`config.mk`:
```
export PLATFORM = asap7
export DESIGN_NAME = ps2_mouse_rx
export DESIGN_NICKNAME = d
export VERILOG_FILES = /design/src/rtl/ps2_mouse_rx.sv
export SDC_FILE = /design/constraint.sdc
export NUM_CORES = 1
export LEC_CHECK = 0
export ABC_CLOCK_PERIOD_IN_PS = 1170
export BUFFER_PORTS_ARGS = -buffer_cell BUFx2_ASAP7_75t_R
export CORE_AREA = 1 1 10.7 10.9
export CORNER = WC
export CTS_BUF_LIST = BUFx8_ASAP7_75t_R BUFx16f_ASAP7_75t_R
export DETAILED_ROUTE_END_ITERATION = 16
export DIE_AREA = 0 0 11.7 11.9
export PLACE_DENSITY = 0.86
export SYNTH_ARGS = -nofsm -noshare
export SYNTH_HDL_FRONTEND = slang
export SYNTH_SLANG_ARGS = --single-unit
export TNS_END_PERCENT = 1
```
`constraint.sdc`:
```
# times in ps, capacitances in fF
create_clock -name clk_sys -period 1170 [get_ports clk_sys]
set_input_delay 234 -clock clk_sys [delete_from_list [all_inputs] [get_ports clk_sys]]
set_output_delay 234 -clock clk_sys [all_outputs]
set_load 10 [all_outputs]
```
`src/rtl/ps2_mouse_rx.sv`:
```
// PS/2 mouse receiver: conditions the raw PS/2 pins, deserialises 11-bit frames
// and assembles three checked bytes into one 24-bit mouse packet.
module ps2_mouse_rx #(
    parameter int FILTER_LEN     = 8,
    parameter int TIMEOUT_CYCLES = 100000
) (
    input  logic        clk_sys,
    input  logic        rst,
    input  logic        ps2_clk,
    input  logic        ps2_data,
    output logic        rd_vld,
    output logic [23:0] rd_data,
    output logic        err_parity,
    output logic        err_frame
);

    localparam int WD_W = (TIMEOUT_CYCLES > 2) ? $clog2(TIMEOUT_CYCLES) : 1;
    localparam logic [WD_W-1:0] WD_MAX = WD_W'(TIMEOUT_CYCLES - 1);

    typedef enum logic [1:0] {IDLE, DATA, PARITY, STOP} state_t;

    // Index 0 carries ps2_clk, index 1 carries ps2_data.
    logic [1:0] pins;
    logic [1:0] sync_meta_reg;
    logic [1:0] sync_reg;

    assign pins = {ps2_data, ps2_clk};

    generate
        for (genvar gi = 0; gi < 2; gi++) begin : g_sync
            always_ff @(posedge clk_sys or posedge rst) begin
                if (rst) begin
                    sync_meta_reg[gi] <= 1'b1;
                    sync_reg[gi]      <= 1'b1;
                end else begin
                    sync_meta_reg[gi] <= pins[gi];
                    sync_reg[gi]      <= sync_meta_reg[gi];
                end
            end
        end
    endgenerate

    // The filter window is the stored history plus the incoming sample, so the
    // level can settle in the same edge that completes a run of equal samples.
    logic [FILTER_LEN-2:0] filt_reg;
    logic [FILTER_LEN-1:0] filt_window;
    logic                  level_reg, level_next, level_d_reg;
    logic                  fall_stb;
    logic                  din;

    assign filt_window = {filt_reg, sync_reg[0]};
    assign din         = sync_reg[1];
    assign fall_stb    = level_d_reg & ~level_reg;

    always_comb begin
        level_next = level_reg;
        if (filt_window == '0)
            level_next = 1'b0;
        else if (&filt_window)
            level_next = 1'b1;
    end

    always_ff @(posedge clk_sys or posedge rst) begin
        if (rst) begin
            filt_reg    <= '1;
            level_reg   <= 1'b1;
            level_d_reg <= 1'b1;
        end else begin
            filt_reg    <= filt_window[FILTER_LEN-2:0];
            level_reg   <= level_next;
            level_d_reg <= level_reg;
        end
    end

    state_t           state_reg, state_next;
    logic [2:0]       bit_cnt_reg, bit_cnt_next;
    logic [7:0]       shift_reg, shift_next;
    logic             parity_reg, parity_next;
    logic [1:0]       idx_reg, idx_next;
    logic [7:0]       byte0_reg, byte0_next;
    logic [7:0]       byte1_reg, byte1_next;
    logic [23:0]      rd_data_reg, rd_data_next;
    logic             rd_vld_reg, rd_vld_next;
    logic             err_parity_reg, err_parity_next;
    logic             err_frame_reg, err_frame_next;
    logic [WD_W-1:0]  wd_cnt_reg, wd_cnt_next;
    logic             byte_stb;
    logic             busy;
    logic             timeout;

    assign busy    = (state_reg != IDLE) || (idx_reg != 2'd0);
    assign timeout = (wd_cnt_reg == WD_MAX);

    always_comb begin
        state_next      = state_reg;
        bit_cnt_next    = bit_cnt_reg;
        shift_next      = shift_reg;
        parity_next     = parity_reg;
        idx_next        = idx_reg;
        byte0_next      = byte0_reg;
        byte1_next      = byte1_reg;
        rd_data_next    = rd_data_reg;
        rd_vld_next     = 1'b0;
        err_parity_next = 1'b0;
        err_frame_next  = 1'b0;
        wd_cnt_next     = '0;
        byte_stb        = 1'b0;

        if (timeout) begin
            // A coincident clock edge is deliberately discarded here.
            state_next     = IDLE;
            idx_next       = 2'd0;
            err_frame_next = 1'b1;
        end else begin
            if (!fall_stb && busy)
                wd_cnt_next = wd_cnt_reg + 1'b1;

            if (fall_stb) begin
                case (state_reg)
                    IDLE: begin
                        if (!din) begin
                            state_next   = DATA;
                            bit_cnt_next = 3'd0;
                        end
                    end
                    DATA: begin
                        shift_next   = {din, shift_reg[7:1]};
                        bit_cnt_next = bit_cnt_reg + 3'd1;
                        if (bit_cnt_reg == 3'd7)
                            state_next = PARITY;
                    end
                    PARITY: begin
                        parity_next = din;
                        state_next  = STOP;
                    end
                    STOP: begin
                        state_next = IDLE;
                        if (!din) begin
                            err_frame_next = 1'b1;
                            idx_next       = 2'd0;
                        end else if (^{shift_reg, parity_reg} != 1'b1) begin
                            err_parity_next = 1'b1;
                            idx_next        = 2'd0;
                        end else begin
                            byte_stb = 1'b1;
                        end
                    end
                    default: state_next = IDLE;
                endcase
            end

            if (byte_stb) begin
                case (idx_reg)
                    2'd0: begin
                        // Bit 3 of a mouse status byte is always 1; use it to resync.
                        if (shift_reg[3]) begin
                            byte0_next = shift_reg;
                            idx_next   = 2'd1;
                        end else begin
                            err_frame_next = 1'b1;
                        end
                    end
                    2'd1: begin
                        byte1_next = shift_reg;
                        idx_next   = 2'd2;
                    end
                    2'd2: begin
                        rd_data_next = {shift_reg, byte1_reg, byte0_reg};
                        rd_vld_next  = 1'b1;
                        idx_next     = 2'd0;
                    end
                    default: idx_next = 2'd0;
                endcase
            end
        end
    end

    always_ff @(posedge clk_sys or posedge rst) begin
        if (rst) begin
            state_reg      <= IDLE;
            bit_cnt_reg    <= 3'd0;
            shift_reg      <= 8'h00;
            parity_reg     <= 1'b0;
            idx_reg        <= 2'd0;
            byte0_reg      <= 8'h00;
            byte1_reg      <= 8'h00;
            rd_data_reg    <= 24'h000000;
            rd_vld_reg     <= 1'b0;
            err_parity_reg <= 1'b0;
            err_frame_reg  <= 1'b0;
            wd_cnt_reg     <= '0;
        end else begin
            state_reg      <= state_next;
            bit_cnt_reg    <= bit_cnt_next;
            shift_reg      <= shift_next;
            parity_reg     <= parity_next;
            idx_reg        <= idx_next;
            byte0_reg      <= byte0_next;
            byte1_reg      <= byte1_next;
            rd_data_reg    <= rd_data_next;
            rd_vld_reg     <= rd_vld_next;
            err_parity_reg <= err_parity_next;
            err_frame_reg  <= err_frame_next;
            wd_cnt_reg     <= wd_cnt_next;
        end
    end

    assign rd_vld     = rd_vld_reg;
    assign rd_data    = rd_data_reg;
    assign err_parity = err_parity_reg;
    assign err_frame  = err_frame_reg;

endmodule

```
**Yosys cells after proc, flatten, opt, wreduce, memory -nomap -nowiden**

Index checks and enable logic that the tools add are counted.

- Equal/unequal tests: 10
- Add/sub/neg operators: 2
- Reductions and logical operators: 20
- Bitwise logic cells: 3
- Multiplexer cells: 39

Operators by type and width:

| operator | number |
|---|---|
| 2-to-1 mux 17 bit | 2 |
| 2-to-1 mux 1 bit | 22 |
| 2-to-1 mux 2 bit | 11 |
| adder 17 x 1 -> 17 bit, second input constant | 1 |
| equality test 17 bit, second input constant | 1 |
| AND reduction 3 bit | 5 |
| nonzero test 2 bit | 5 |
| parity 9 bit | 1 |
| zero test 8 bit | 1 |
| one-hot mux 2 bit (4 select lines) | 1 |
| AND reduction 4 bit | 2 |
| AND reduction 8 bit | 1 |
| equality test 2 bit, second input constant | 3 |
| inequality test 3 bit, second input constant | 2 |
| one-hot mux 3 bit (2 select lines) | 1 |
| equality test 2 x 1 -> 1 bit, second input constant | 2 |
| zero test 2 bit | 2 |
| one-hot mux 2 bit (2 select lines) | 1 |
| adder 3 x 1 -> 3 bit, second input constant | 1 |
| equality test 3 bit, second input constant | 1 |
| 2-to-1 mux 3 bit | 1 |
| inequality test 2 bit, second input constant | 1 |
| inverter 1 bit | 2 |
| AND 1 bit | 1 |
| other kinds (3) | 3 |

- Logic and storage cells: 93
- Input bits: 4
- Output and inout port bits: 27
- Flip-flop bits (word level): 89

**Depth between registers and ports, before layout**

Gate-level depths: netlist (run 1).

- Depth after elaboration: 9
- Gate-level depth with buffers: 9
- Depth with buffers taken out: 6

**Least setup slack after synthesis (run 1)**

No wires, ideal clock.

- Kind: flip-flop to flip-flop
- From: register wd_cnt_reg[0]
- To: register wd_cnt_reg[16]
- Buffers on the path: 1
- Arrival time: 487.7 ps
- Stages on the path, launching flop included: 8
- Data required time: 1136.1 ps
- Setup slack: 648.4 ps
- Period minus slack after synthesis: 521.6 ps
- Setup time: 33.9 ps
- Cell sequence: DFFASRHQNx1 > OR5x1 > BUFx3 > OR5x1 > OR4x1 > OR3x1 > XNOR2x1 > AND2x2

- Cells in the longest elaborated chain, start to end: 3
- Elaborated cells between the ends (all ways): 4
- Classes of those cells: add/sub (1); eq/ne (1); mux (2)

RTL lines:

| element | line | RTL |
|---|---|---|
| start, declared | 86 | `logic [WD_W-1:0] wd_cnt_reg, wd_cnt_next;` |
| start signal, assigned | 204 | `wd_cnt_reg <= wd_cnt_next;` |
| adder 17 x 1 -> 17 bit | 116 | `wd_cnt_next = wd_cnt_reg + 1'b1;` |
| 2-to-1 mux 17 bit | 115 | `if (!fall_stb && busy)` |
| 2-to-1 mux 17 bit * | 109 | `if (timeout) begin` |
| net wd_cnt_next[16] | 86 |  |

The timed path passes the listed nets; every way through them passes the cells marked *.
A chain may end at the register's enable or synchronous reset.

**Worst setup path in the final report (run 1)**

- From: register state_reg[0]
- To: register rd_data_reg[17], in the netlist rd_data[17]

- Cells in the longest elaborated chain, start to end: 5

RTL lines:

| element | line | RTL |
|---|---|---|
| start, declared | 75 | `state_t state_reg, state_next;` |
| start signal, assigned | 193 | `state_reg <= state_next;` |
| equality test 2 bit | 119 | `case (state_reg)` |
| 2-to-1 mux 1 bit | 119 |  |
| 2-to-1 mux 1 bit | 118 | `if (fall_stb) begin` |
| 2-to-1 mux 1 bit | 109 |  |
| AND reduction 3 bit (no source line) | n/a |  |
| end signal, assigned | 200 | `rd_data_reg <= rd_data_next;` |
| end, declared | 82 | `logic [23:0] rd_data_reg, rd_data_next;` |

Every way passes these cells. The select of a mux whose other input is x is not followed.

==> metrics.md, run 1 <==
| Metric | Value |
|---|---|
| Fill cell count | `about 460` |
| Power Density | `1520 nW/um^2` |
| Post-CTS sizing | `0` |
| Hold buffer count at cts | `0` |
| Top-Level Pins | `31` |
| Post-synthesis compound-gate area fraction | `0.116` |
| Starting DRT DRC Count | `87` |
| Maxcap violations | `0` |
| M4 wire length | `91 um` |
| Worst Tran Pin Value | `278 ps` |
| Post-Syn Area | `59.5 um^2` |
| DP Worst Slack | `471 ps` |
| Critical path buffers and inverters | `1` |
| Clk slew on worst S/H paths | `25 ps` |
| First-pass GRT wire length | `1.59 mm` |
| Vias in the first global route | `3,449` |
| WL final | `973 um` |
| Final Slew Violations | `0` |
| XOR/XNOR Fraction of Synth Area | `0.0353` |
| Adder-cell share of the synthesized area | `0` |
| Avg Cell Area, Syn | `around 0.15 um^2` |
| Nets | `510` |
| Worst min path class | `flop to flop` |
| Max Clock Freq | `1420 MHz` |
| Clock latency on the worst-skew pair | `77 ps` |
| Share of layout cells above drive strength 1 | `0.252` |
| Max FFs per register | `24` |
| M3 WL | `511 um` |
| Clk buf depth | `2` |
| Die extent in x | `11.7 um` |
| CP top delay family | `simple AND/OR/NAND/NOR gates` |
| Max stage delay on crit path | `160 ps` |
| Worst Setup End Kind | `flop` |
| Via count | `3,883` |
| Largest net degree at the start of global routing | `62` |
| Final Cycle Share | `0.603` |
| CTS Root Cell | `BUFx8` |
| CTS tree | `done` |
| Outcome | `complete, no violations` |
| Min Tclk post-route | `706 ps` |
| Synth Flop Type | `DFFASRHQNx1` |
| Worst ir drop on vdd | `0.000883 V` |
| DRC violations left | `0` |
| Number of setup buffers added after CTS | `0` |
| Die Y-Extent | `11.9 um` |
| DP Wirelength | `between 600 and 700 um` |
| Cell with the most instances after synthesis | `DFFASRHQNx1` |
| Synth area leader | `DFFASRHQNx1` |
| Clock skew | `4.97 ps` |
| Largest family of logic cells by synthesized area | `simple AND/OR/NAND/NOR gates` |
| Core Box Area | `94.0 um^2` |
| WL M2 | `341 um` |
| Total Power | `about 0.00010 W` |
| Netlist cell types | `24` |
| Largest cells by area after synthesis | `DFFASRHQNx1, OA21x2, OR4x1` |
| Synth async-reset ratio | `1.00` |
| Final ANT Viol Nets | `0` |
| RSZ-0062 raised after global routing | `no` |
| Startpoint Class | `flop` |
| Vias per inst | `6.66` |
| Pre-antenna DRT Iters | `3` |
| CTS H-tree depth | `3` |
| Routability-driven placement congestion ratio | `0.535` |
| Post-synth top cells | `DFFASRHQNx1, INVx1, OA21x2` |
| Clk sinks | `89` |
| Ant. Diodes | `0` |
| Gr usage total | `0.0882` |
| FP Rows | `36` |
| Simple-Gate Fraction of Synth Area | `0.202` |
| Critical Path, Cell by Cell | `INVx1 -> AND4x1 -> NAND2x1 -> OR3x1 -> NOR3x1 -> OA21x2` |
| Post-Syn Instances | `~400` |
| Worst slew margin | `0.131` |
| Setup CP Type | `flop to flop` |
| Die ar. | `139 um^2` |
| WP data arrival | `754 ps` |
| Setup TNS | `0 ps` |
| Initial core utilization | `0.633` |
| Seq/Total Area, Yosys | `0.567` |
| Port-buffer cells | `30` |
| Fin. Hold Viols | `0` |
| CP required | `1218 ps` |
| Total gr overflow | `0` |
| PnR worst setup slack | `464 ps` |
| Final setup fails | `0` |
| CTS Buf Count | `9` |
| Leakage | `roughly 700 nW` |
| Layout Area Growth over Synthesis | `15.7%` |
| Yosys top cell area share | `0.567` |
| WL/cell | `between 1.5 and 2 um` |
| CP max-delay cell | `NOR3x1` |
| Seq cells post-synth | `approximately 90` |
| CP max FO | `25` |
| Ys Warns | `1` |
per-stage QoR:
stage / instances / hold WS (ps) / area [um^2] / utilization
after global routing: 583 / 69.7 / 68.8 / 0.732
after detailed placement: 567 / 68.0 / 66.5 / 0.708
final: 583 / 67.7 / 68.8 / 0.732
after floorplan: 480 / 67.2 / 63.3 / -
after CTS: 583 / 67.6 / 68.8 / 0.732
after global placement: 567 / 68.3 / 66.5 / 0.708
where the power goes:
group	switching [W]	internal, W
combinational	0.00000861	0.00000301
sequential	0.000000990	0.0000419
clock	0.0000248	0.0000247
path summary, 6_finish.rpt:
kind                       depth (start not counted)  slack [ps]                         end                       start
setup reg to reg                                   6         464     rd_data[17]$_DFFE_PP0P_    state_reg[0]$_DFFE_PP0P_
hold / removal                                     1          68               din$_DFF_PP1_  sync_meta_reg[1]$_DFF_PP1_
hold reg to reg                                    1          68               din$_DFF_PP1_  sync_meta_reg[1]$_DFF_PP1_
max in group asynchronous                          3         710  sync_meta_reg[1]$_DFF_PP1_                         rst
setup / recovery                                   6         464     rd_data[17]$_DFFE_PP0P_    state_reg[0]$_DFFE_PP0P_
min in group asynchronous                          2         207     rd_data[11]$_DFFE_PP0P_                         rst
per-layer routing:
metal / part of all wire / up-vias / global-route usage
M1: - / 1437 / -
M2: 0.35 / 2150 / 0.199
M3: 0.53 / 264 / 0.186
M4: 0.094 / 32 / 0.0171
M5: 0.029 / 0 / 0.0314
M6: 0 / 0 / 0
M7: 0 / - / 0
area by class of cell:
type                    count  area, um^2  area share
inverters                  78        3.46      0.0502
repair buffers             32        2.33      0.0339
well taps                  72        2.10      0.0305
clock buffers              10        1.75      0.0254
tie cells                  89        3.89      0.0566
flip-flops and latches     89        33.7       0.490
clock inverters             6       0.510     0.00742
multi-input cells         207        21.0       0.306
placed cells by master, fill, tap and decap left out, types with 10 or more instances in the layout:
cell,instances
BUFx2,32
OR4x1,38
AND3x1,19
BUFx8,10
OR3x1,23
OA21x2,54
TIEHIx1,89
NAND2x1,14
DFFASRHQNx1,89
AND4x1,10
INVx1,77
cells by family (layout without fill, tap and decap cells):
family                 after synthesis  after routing
AO/OA/AOI/OAI                       67             67
XOR/XNOR                            13             13
buffers and inverters               95            126
flip-flops                          89             89
other                                1             89
AND/OR/NAND/NOR                    127            127
No activity file was read; power rests on OpenSTA's default activity.
==> run 2, diff against run 1 <==
ABC_CLOCK_PERIOD_IN_PS = 670   (was 1170)
CORE_AREA = 1 1 11.1 11.3   (was 1 1 10.7 10.9)
DIE_AREA = 0 0 12.1 12.3   (was 0 0 11.7 11.9)
PLACE_DENSITY = 0.81   (was 0.86)
clock period = 670 ps   (was 1170 ps; I/O delays follow)
==> metrics.md, run 2 (synthesized netlist as in run 1, its figures left out) <==
| Metric | Value |
|---|---|
| WL M2 | `346 um (+1.5%)` |
| Share of layout cells above drive strength 1 | `0.261 (+0.00817)` |
| Worst slew margin | `0.361 (+0.229)` |
| Core Box Area | `100 um^2 (+6.8%)` |
| Setup CP Type | `flop to flop` |
| Worst Hold Path Cells | `1 (unchanged)` |
| Die ar. | `149 um^2 (+6.9%)` |
| Die extent in x | `12.1 um (+3.4%)` |
| WL final | `999 um (+2.7%)` |
| CTS tree | `done` |
| Largest net degree at the start of global routing | `50 (-19%)` |
| R2R Path End | `rd_data[11]$_DFFE_PP0P_` |
| DP Wirelength | `705 um (+6.2%)` |
| Gr usage total | `0.0853 (-0.00295)` |
| Total gr overflow | `0 (unchanged)` |
| Worst ir drop on vdd | `0.00134 V (+52%)` |
| DRC violations left | `0 (unchanged)` |
| Ant. Diodes | `0 (unchanged)` |
| First-pass GRT wire length | `1.66 mm (+4.2%)` |
| Clk slew on worst S/H paths | `25 ps (about the same)` |
| Total Power | `0.000178 W (+70%)` |
| Most frequent cells in the layout | `DFFASRHQNx1, TIEHIx1, INVx1, OA21x2, OR4x1` |
| Routability-driven placement congestion ratio | `0.577 (+7.8%)` |
| Top sig layer | `M5` |
| Worst min path class | `input pin to flop` |
| WHS | `55.1 ps (-12.6 ps)` |
| Clock latency on the worst-skew pair | `78 ps (about the same)` |
| M4 wire length | `90 um (-1.1%)` |
| Port-buffer cells | `30 (unchanged)` |
| Fill cell count | `509 (+12%)` |
| Setup TNS | `0 ps (unchanged)` |
| CTS Buf Count | `9 (unchanged)` |
| R2R setup slack | `117 ps (-347 ps)` |
| CTS H-tree depth | `3 (unchanged)` |
| Hold buffer count at cts | `0 (unchanged)` |
| Leakage | `718 nW (+2.1%)` |
| Starting DRT DRC Count | `101 (+16%)` |
| Startpoint Class | `flop` |
| CTS Root Cell | `BUFx8` |
| Pre-antenna DRT Iters | `4 (+1)` |
| Initial core utilization | `0.593 (-0.0403)` |
| WP data arrival | `602 ps (-152 ps)` |
| R2r worst-path depth | `6 (unchanged)` |
| FP Rows | `37 (+2.8%)` |
| CP required | `718 ps (-499 ps)` |
| Maxcap violations | `0 (unchanged)` |
| Final Slew Violations | `0 (unchanged)` |
| Power Density | `2560 nW/um^2 (+68%)` |
| CP max FO | `15 (-40%)` |
| M3 WL | `530 um (+3.7%)` |
| Final ANT Viol Nets | `0 (unchanged)` |
| Min Tclk post-route | `553 ps (-153 ps)` |
| Final setup fails | `0 (unchanged)` |
| Vias per inst | `6.56 (-1.5%)` |
| Via count | `3,884 (+0.026%)` |
| Hold Crit Start | `ps2_clk` |
| Max FFs per register | `24 (unchanged)` |
| Clk buf depth | `2 (unchanged)` |
| Worst Tran Pin Value | `205 ps (-73.4 ps)` |
| RSZ-0062 raised after global routing | `no` |
| Final Cycle Share | `0.826 (+0.222)` |
| Nets | `517 (+1.4%)` |
| RR Startpoint | `wd_cnt_reg[0]$_DFF_PP0_` |
| Post-CTS sizing | `0 (unchanged)` |
| Hold Path End | `sync_meta_reg[0]$_DFF_PP1_` |
| Vias in the first global route | `3,740 (+8.4%)` |
| Multi-input logic area | `21.0 um^2 (unchanged)` |
| Top-Level Pins | `31 (unchanged)` |
| Number of setup buffers added after CTS | `0 (unchanged)` |
| WL/cell | `1.69 um (+1.1%)` |
| Clk sinks | `89 (unchanged)` |
| Max Clock Freq | `1810 MHz (+28%)` |
| Area occupied by registers | `33.7 um^2 (unchanged)` |
| Worst Setup End Kind | `flop` |
| Die Y-Extent | `12.3 um (+3.4%)` |
| Outcome | `complete, no violations` |
| Clock skew | `4.92 ps (-0.0510 ps)` |
| Fin. Hold Viols | `0 (unchanged)` |
| Layout Area Growth over Synthesis | `16.5%` |
run 2: cell type report:
| cell class | count | area share |
|---|---|---|
| sequential | 89 | 0.487 |
| multi-input combinational | 207 | 0.303 |
| tie | 89 | 0.0562 |
| inverter | 78 | 0.0499 |
| timing repair buffer | 39 | 0.0435 |
| tap | 74 | 0.0311 |
| clock buffer | 9 | 0.0227 |
| clock inverter | 7 | 0.00652 |
run 2: worst max-delay path by stage:
stage / start / to / slack (ps) / cells after the start
floorplan: wd_cnt_reg[0]$_DFF_PP0_ / wd_cnt_reg[16]$_DFF_PP0_ / 148 / 7
global placement: wd_cnt_reg[0]$_DFF_PP0_ / rd_data[11]$_DFFE_PP0P_ / 124 / 6
detailed placement: state_reg[0]$_DFFE_PP0P_ / rd_data[6]$_DFFE_PP0P_ / 115 / 7
CTS: wd_cnt_reg[0]$_DFF_PP0_ / rd_data[11]$_DFFE_PP0P_ / 119 / 6
global route: state_reg[0]$_DFFE_PP0P_ / rd_data[0]$_DFFE_PP0P_ / 98 / 7
finish: wd_cnt_reg[0]$_DFF_PP0_ / rd_data[11]$_DFFE_PP0P_ / 117 / 6
run 2: stage by stage:
step	util	area [um^2]	cells	setup slack, ps
floorplan	-	63.4	480	148
global placement	0.671	67.3	576	124
detailed placement	0.671	67.3	576	115
CTS	0.691	69.3	592	119
global route	0.691	69.3	592	97.7
finish	0.691	69.3	592	117
run 2: critical path, stage by stage (launching register included):
cell	delay (ps)
DFFASRHQNx1	118
OR5x1	108
INVx1	32
AND4x1	102
BUFx2	87
OR4x1	40
OA21x2	32
run 2: routing by layer:
layer | global-route usage | vias to the layer above
M1 | - | 1451
M2 | 0.176 | 2158
M3 | 0.184 | 239
M4 | 0.0239 | 36
M5 | 0.0338 | 0
M6 | 0 | 0
M7 | 0 | -
run 2: power breakdown:
part | switching, W | internal, W | total (W)
Clock | 0.0000417 | 0.0000383 | 0.0000801
Combinational | 0.0000154 | 0.00000660 | 0.0000225
Sequential | 0.00000175 | 0.0000732 | 0.0000751
==> run 3, diff against run 2 <==
ABC_CLOCK_PERIOD_IN_PS = 490   (was 670)
CORE_AREA = 1 1 11.6 11.8   (was 1 1 11.1 11.3)
DIE_AREA = 0 0 12.6 12.8   (was 0 0 12.1 12.3)
PLACE_DENSITY = 0.78   (was 0.81)
clock period = 490 ps   (was 670 ps; I/O delays follow)
==> metrics.md, run 3 (synthesized netlist as in run 1, its figures left out) <==
| Metric | Value |
|---|---|
| Ant. Diodes | `0 (unchanged)` |
| Total gr overflow | `0 (unchanged)` |
| Clock skew | `4.60 ps (-0.325 ps)` |
| Hold buffer count at cts | `0 (unchanged)` |
| Max stage delay on crit path | `100 ps (-18 ps)` |
| Post-CTS sizing | `0 (unchanged)` |
| Largest net degree at the start of global routing | `60 (+20%)` |
| Share of layout cells above drive strength 1 | `0.283 (+0.0224)` |
| Fill cell count | `556 (+9.2%)` |
| DP Worst Slack | `14.6 ps (-101 ps)` |
| Worst slew margin | `0.277 (-0.0832)` |
| Routability-driven placement congestion ratio | `0.553 (-4.1%)` |
| WHS | `20.9 ps (-34.2 ps)` |
| Worst Tran Pin Value | `231 ps (+26.6 ps)` |
| Min Tclk post-route | `476 ps (-77.0 ps)` |
| Setup TNS | `0 ps (unchanged)` |
| Setup CP Type | `flop to flop` |
| FP Rows | `39 (+5.4%)` |
| CTS Root Cell | `BUFx8` |
| DP Area | `69.1 um^2 (+2.7%)` |
| Final Slew Violations | `0 (unchanged)` |
| Critical Path, Cell by Cell | `OR5x1 -> OR5x1 -> OR4x1 -> OR3x1 -> XNOR2x1 -> AND2x2` |
| Clock latency on the worst-skew pair | `76 ps (-2 ps)` |
| Worst ir drop on vdd | `0.00199 V (+48%)` |
| Starting DRT DRC Count | `138 (+37%)` |
| Die ar. | `161 um^2 (+8.4%)` |
| Die extent in x | `12.6 um (+4.1%)` |
| Vias in the first global route | `3,781 (+1.1%)` |
| Die Y-Extent | `12.8 um (+4.1%)` |
| Initial core utilization | `0.536 (-0.0564)` |
| Core Box Area | `111 um^2 (+11%)` |
| CP max FO | `3 (-12)` |
| CTS Buf Count | `9 (unchanged)` |
| Final instance area | `71.2 um^2 (+2.7%)` |
| Number of setup buffers added after CTS | `0 (unchanged)` |
| Final Cycle Share | `0.972 (+0.146)` |
| Pre-antenna DRT Iters | `4 (unchanged)` |
| Final ANT Viol Nets | `0 (unchanged)` |
| WL final | `1.02 mm (+2.0%)` |
| Leakage | `764 nW (+6.3%)` |
| Clk buf depth | `2 (unchanged)` |
| Most frequent cells in the layout | `DFFASRHQNx1, TIEHIx1, INVx1, OA21x2, BUFx2` |
| Worst Setup End Kind | `flop` |
| Hold Crit Start | `ps2_clk` |
| Via count | `3,966 (+2.1%)` |
| Port-buffer cells | `30 (unchanged)` |
| DP Wirelength | `731 um (+3.7%)` |
| CP required | `540 ps (-178 ps)` |
| PnR worst setup slack | `13.7 ps (-103 ps)` |
| WL/cell | `1.66 um (-1.8%)` |
| Top-Level Pins | `31 (unchanged)` |
| Fin. Hold Viols | `0 (unchanged)` |
| Vias per inst | `6.45 (-1.7%)` |
| DRC violations left | `0 (unchanged)` |
| Clk sinks | `89 (unchanged)` |
| Outcome | `complete, no violations` |
| Startpoint Class | `flop` |
| Clk slew on worst S/H paths | `25 ps (about the same)` |
| RR Startpoint | `wd_cnt_reg[4]$_DFF_PP0_` |
| Layout Area Growth over Synthesis | `19.6%` |
| Max FFs per register | `24 (unchanged)` |
| Nets | `536 (+3.7%)` |
| CTS tree | `done` |
| Max Clock Freq | `2100 MHz (+16%)` |
| Worst min path class | `input pin to flop` |
| WP data arrival | `526 ps (-75 ps)` |
| Maxcap violations | `0 (unchanged)` |
| Gr usage total | `0.0798 (-0.00549)` |
| CP max-delay cell | `DFFASRHQNx1` |
| RSZ-0062 raised after global routing | `no` |
| Crit-path most repeated cell | `OR5x1` |
| Fin util | `0.642 (-0.0491)` |
| Critical Path Source | `wd_cnt_reg[4]$_DFF_PP0_` |
| First-pass GRT wire length | `1.71 mm (+3.1%)` |
| CTS H-tree depth | `3 (unchanged)` |
| Final setup fails | `0 (unchanged)` |
| Power Density | `3460 nW/um^2 (+35%)` |
[run 3: worst max-delay path: cells and delay by family (launching register included)]
family        cells  cell delay, ps
simple gates      5             330
flops             1             100
xor+xnor          1              20
[run 3: metrics by stage]
step                std cells  power (W)
floorplan                 480   0.000131
global placement          599   0.000136
CTS                       615   0.000247
global route              615   0.000255
finish                    615   0.000246
detailed placement        599   0.000137
[run 3: routing by layer]
metal	track usage	up-vias	wire length [um]
M1	-	1488	-
M2	0.179	2236	365
M3	0.169	209	539
M4	0.0155	33	87
M5	0.0273	0	28
M6	0	0	0
M7	0	-	0
[run 3: worst paths after layout]
path / endpoint / slack, ps / depth (start not counted)
min reg2reg: filt_window[0]$_DFF_PP1_ / 70 / 1
max in group asynchronous: parity_reg$_DFFE_PP0P_ / 266 / 3
max: wd_cnt_reg[16]$_DFF_PP0_ / 14 / 6
min: sync_meta_reg[0]$_DFF_PP1_ / 21 / 1
min in group asynchronous: rd_data[10]$_DFFE_PP0P_ / 72 / 2
max reg2reg: wd_cnt_reg[16]$_DFF_PP0_ / 14 / 6
[run 3: layout make-up]
type,count,area (um^2),area share
tap,78,2.27,0.0320
timing repair buffer,58,4.69,0.0660
sequential,89,33.7,0.474
inverter,78,3.46,0.0486
tie,89,3.89,0.0547
clock buffer,10,1.75,0.0246
clock inverter,6,0.321,0.00451
multi-input combinational,207,21.0,0.295
[run 3: report_power, final]
part / switching [W] / internal [W]
registers: 0.00000164 / 0.000100
clock network: 0.0000546 / 0.0000565
logic: 0.0000222 / 0.0000103
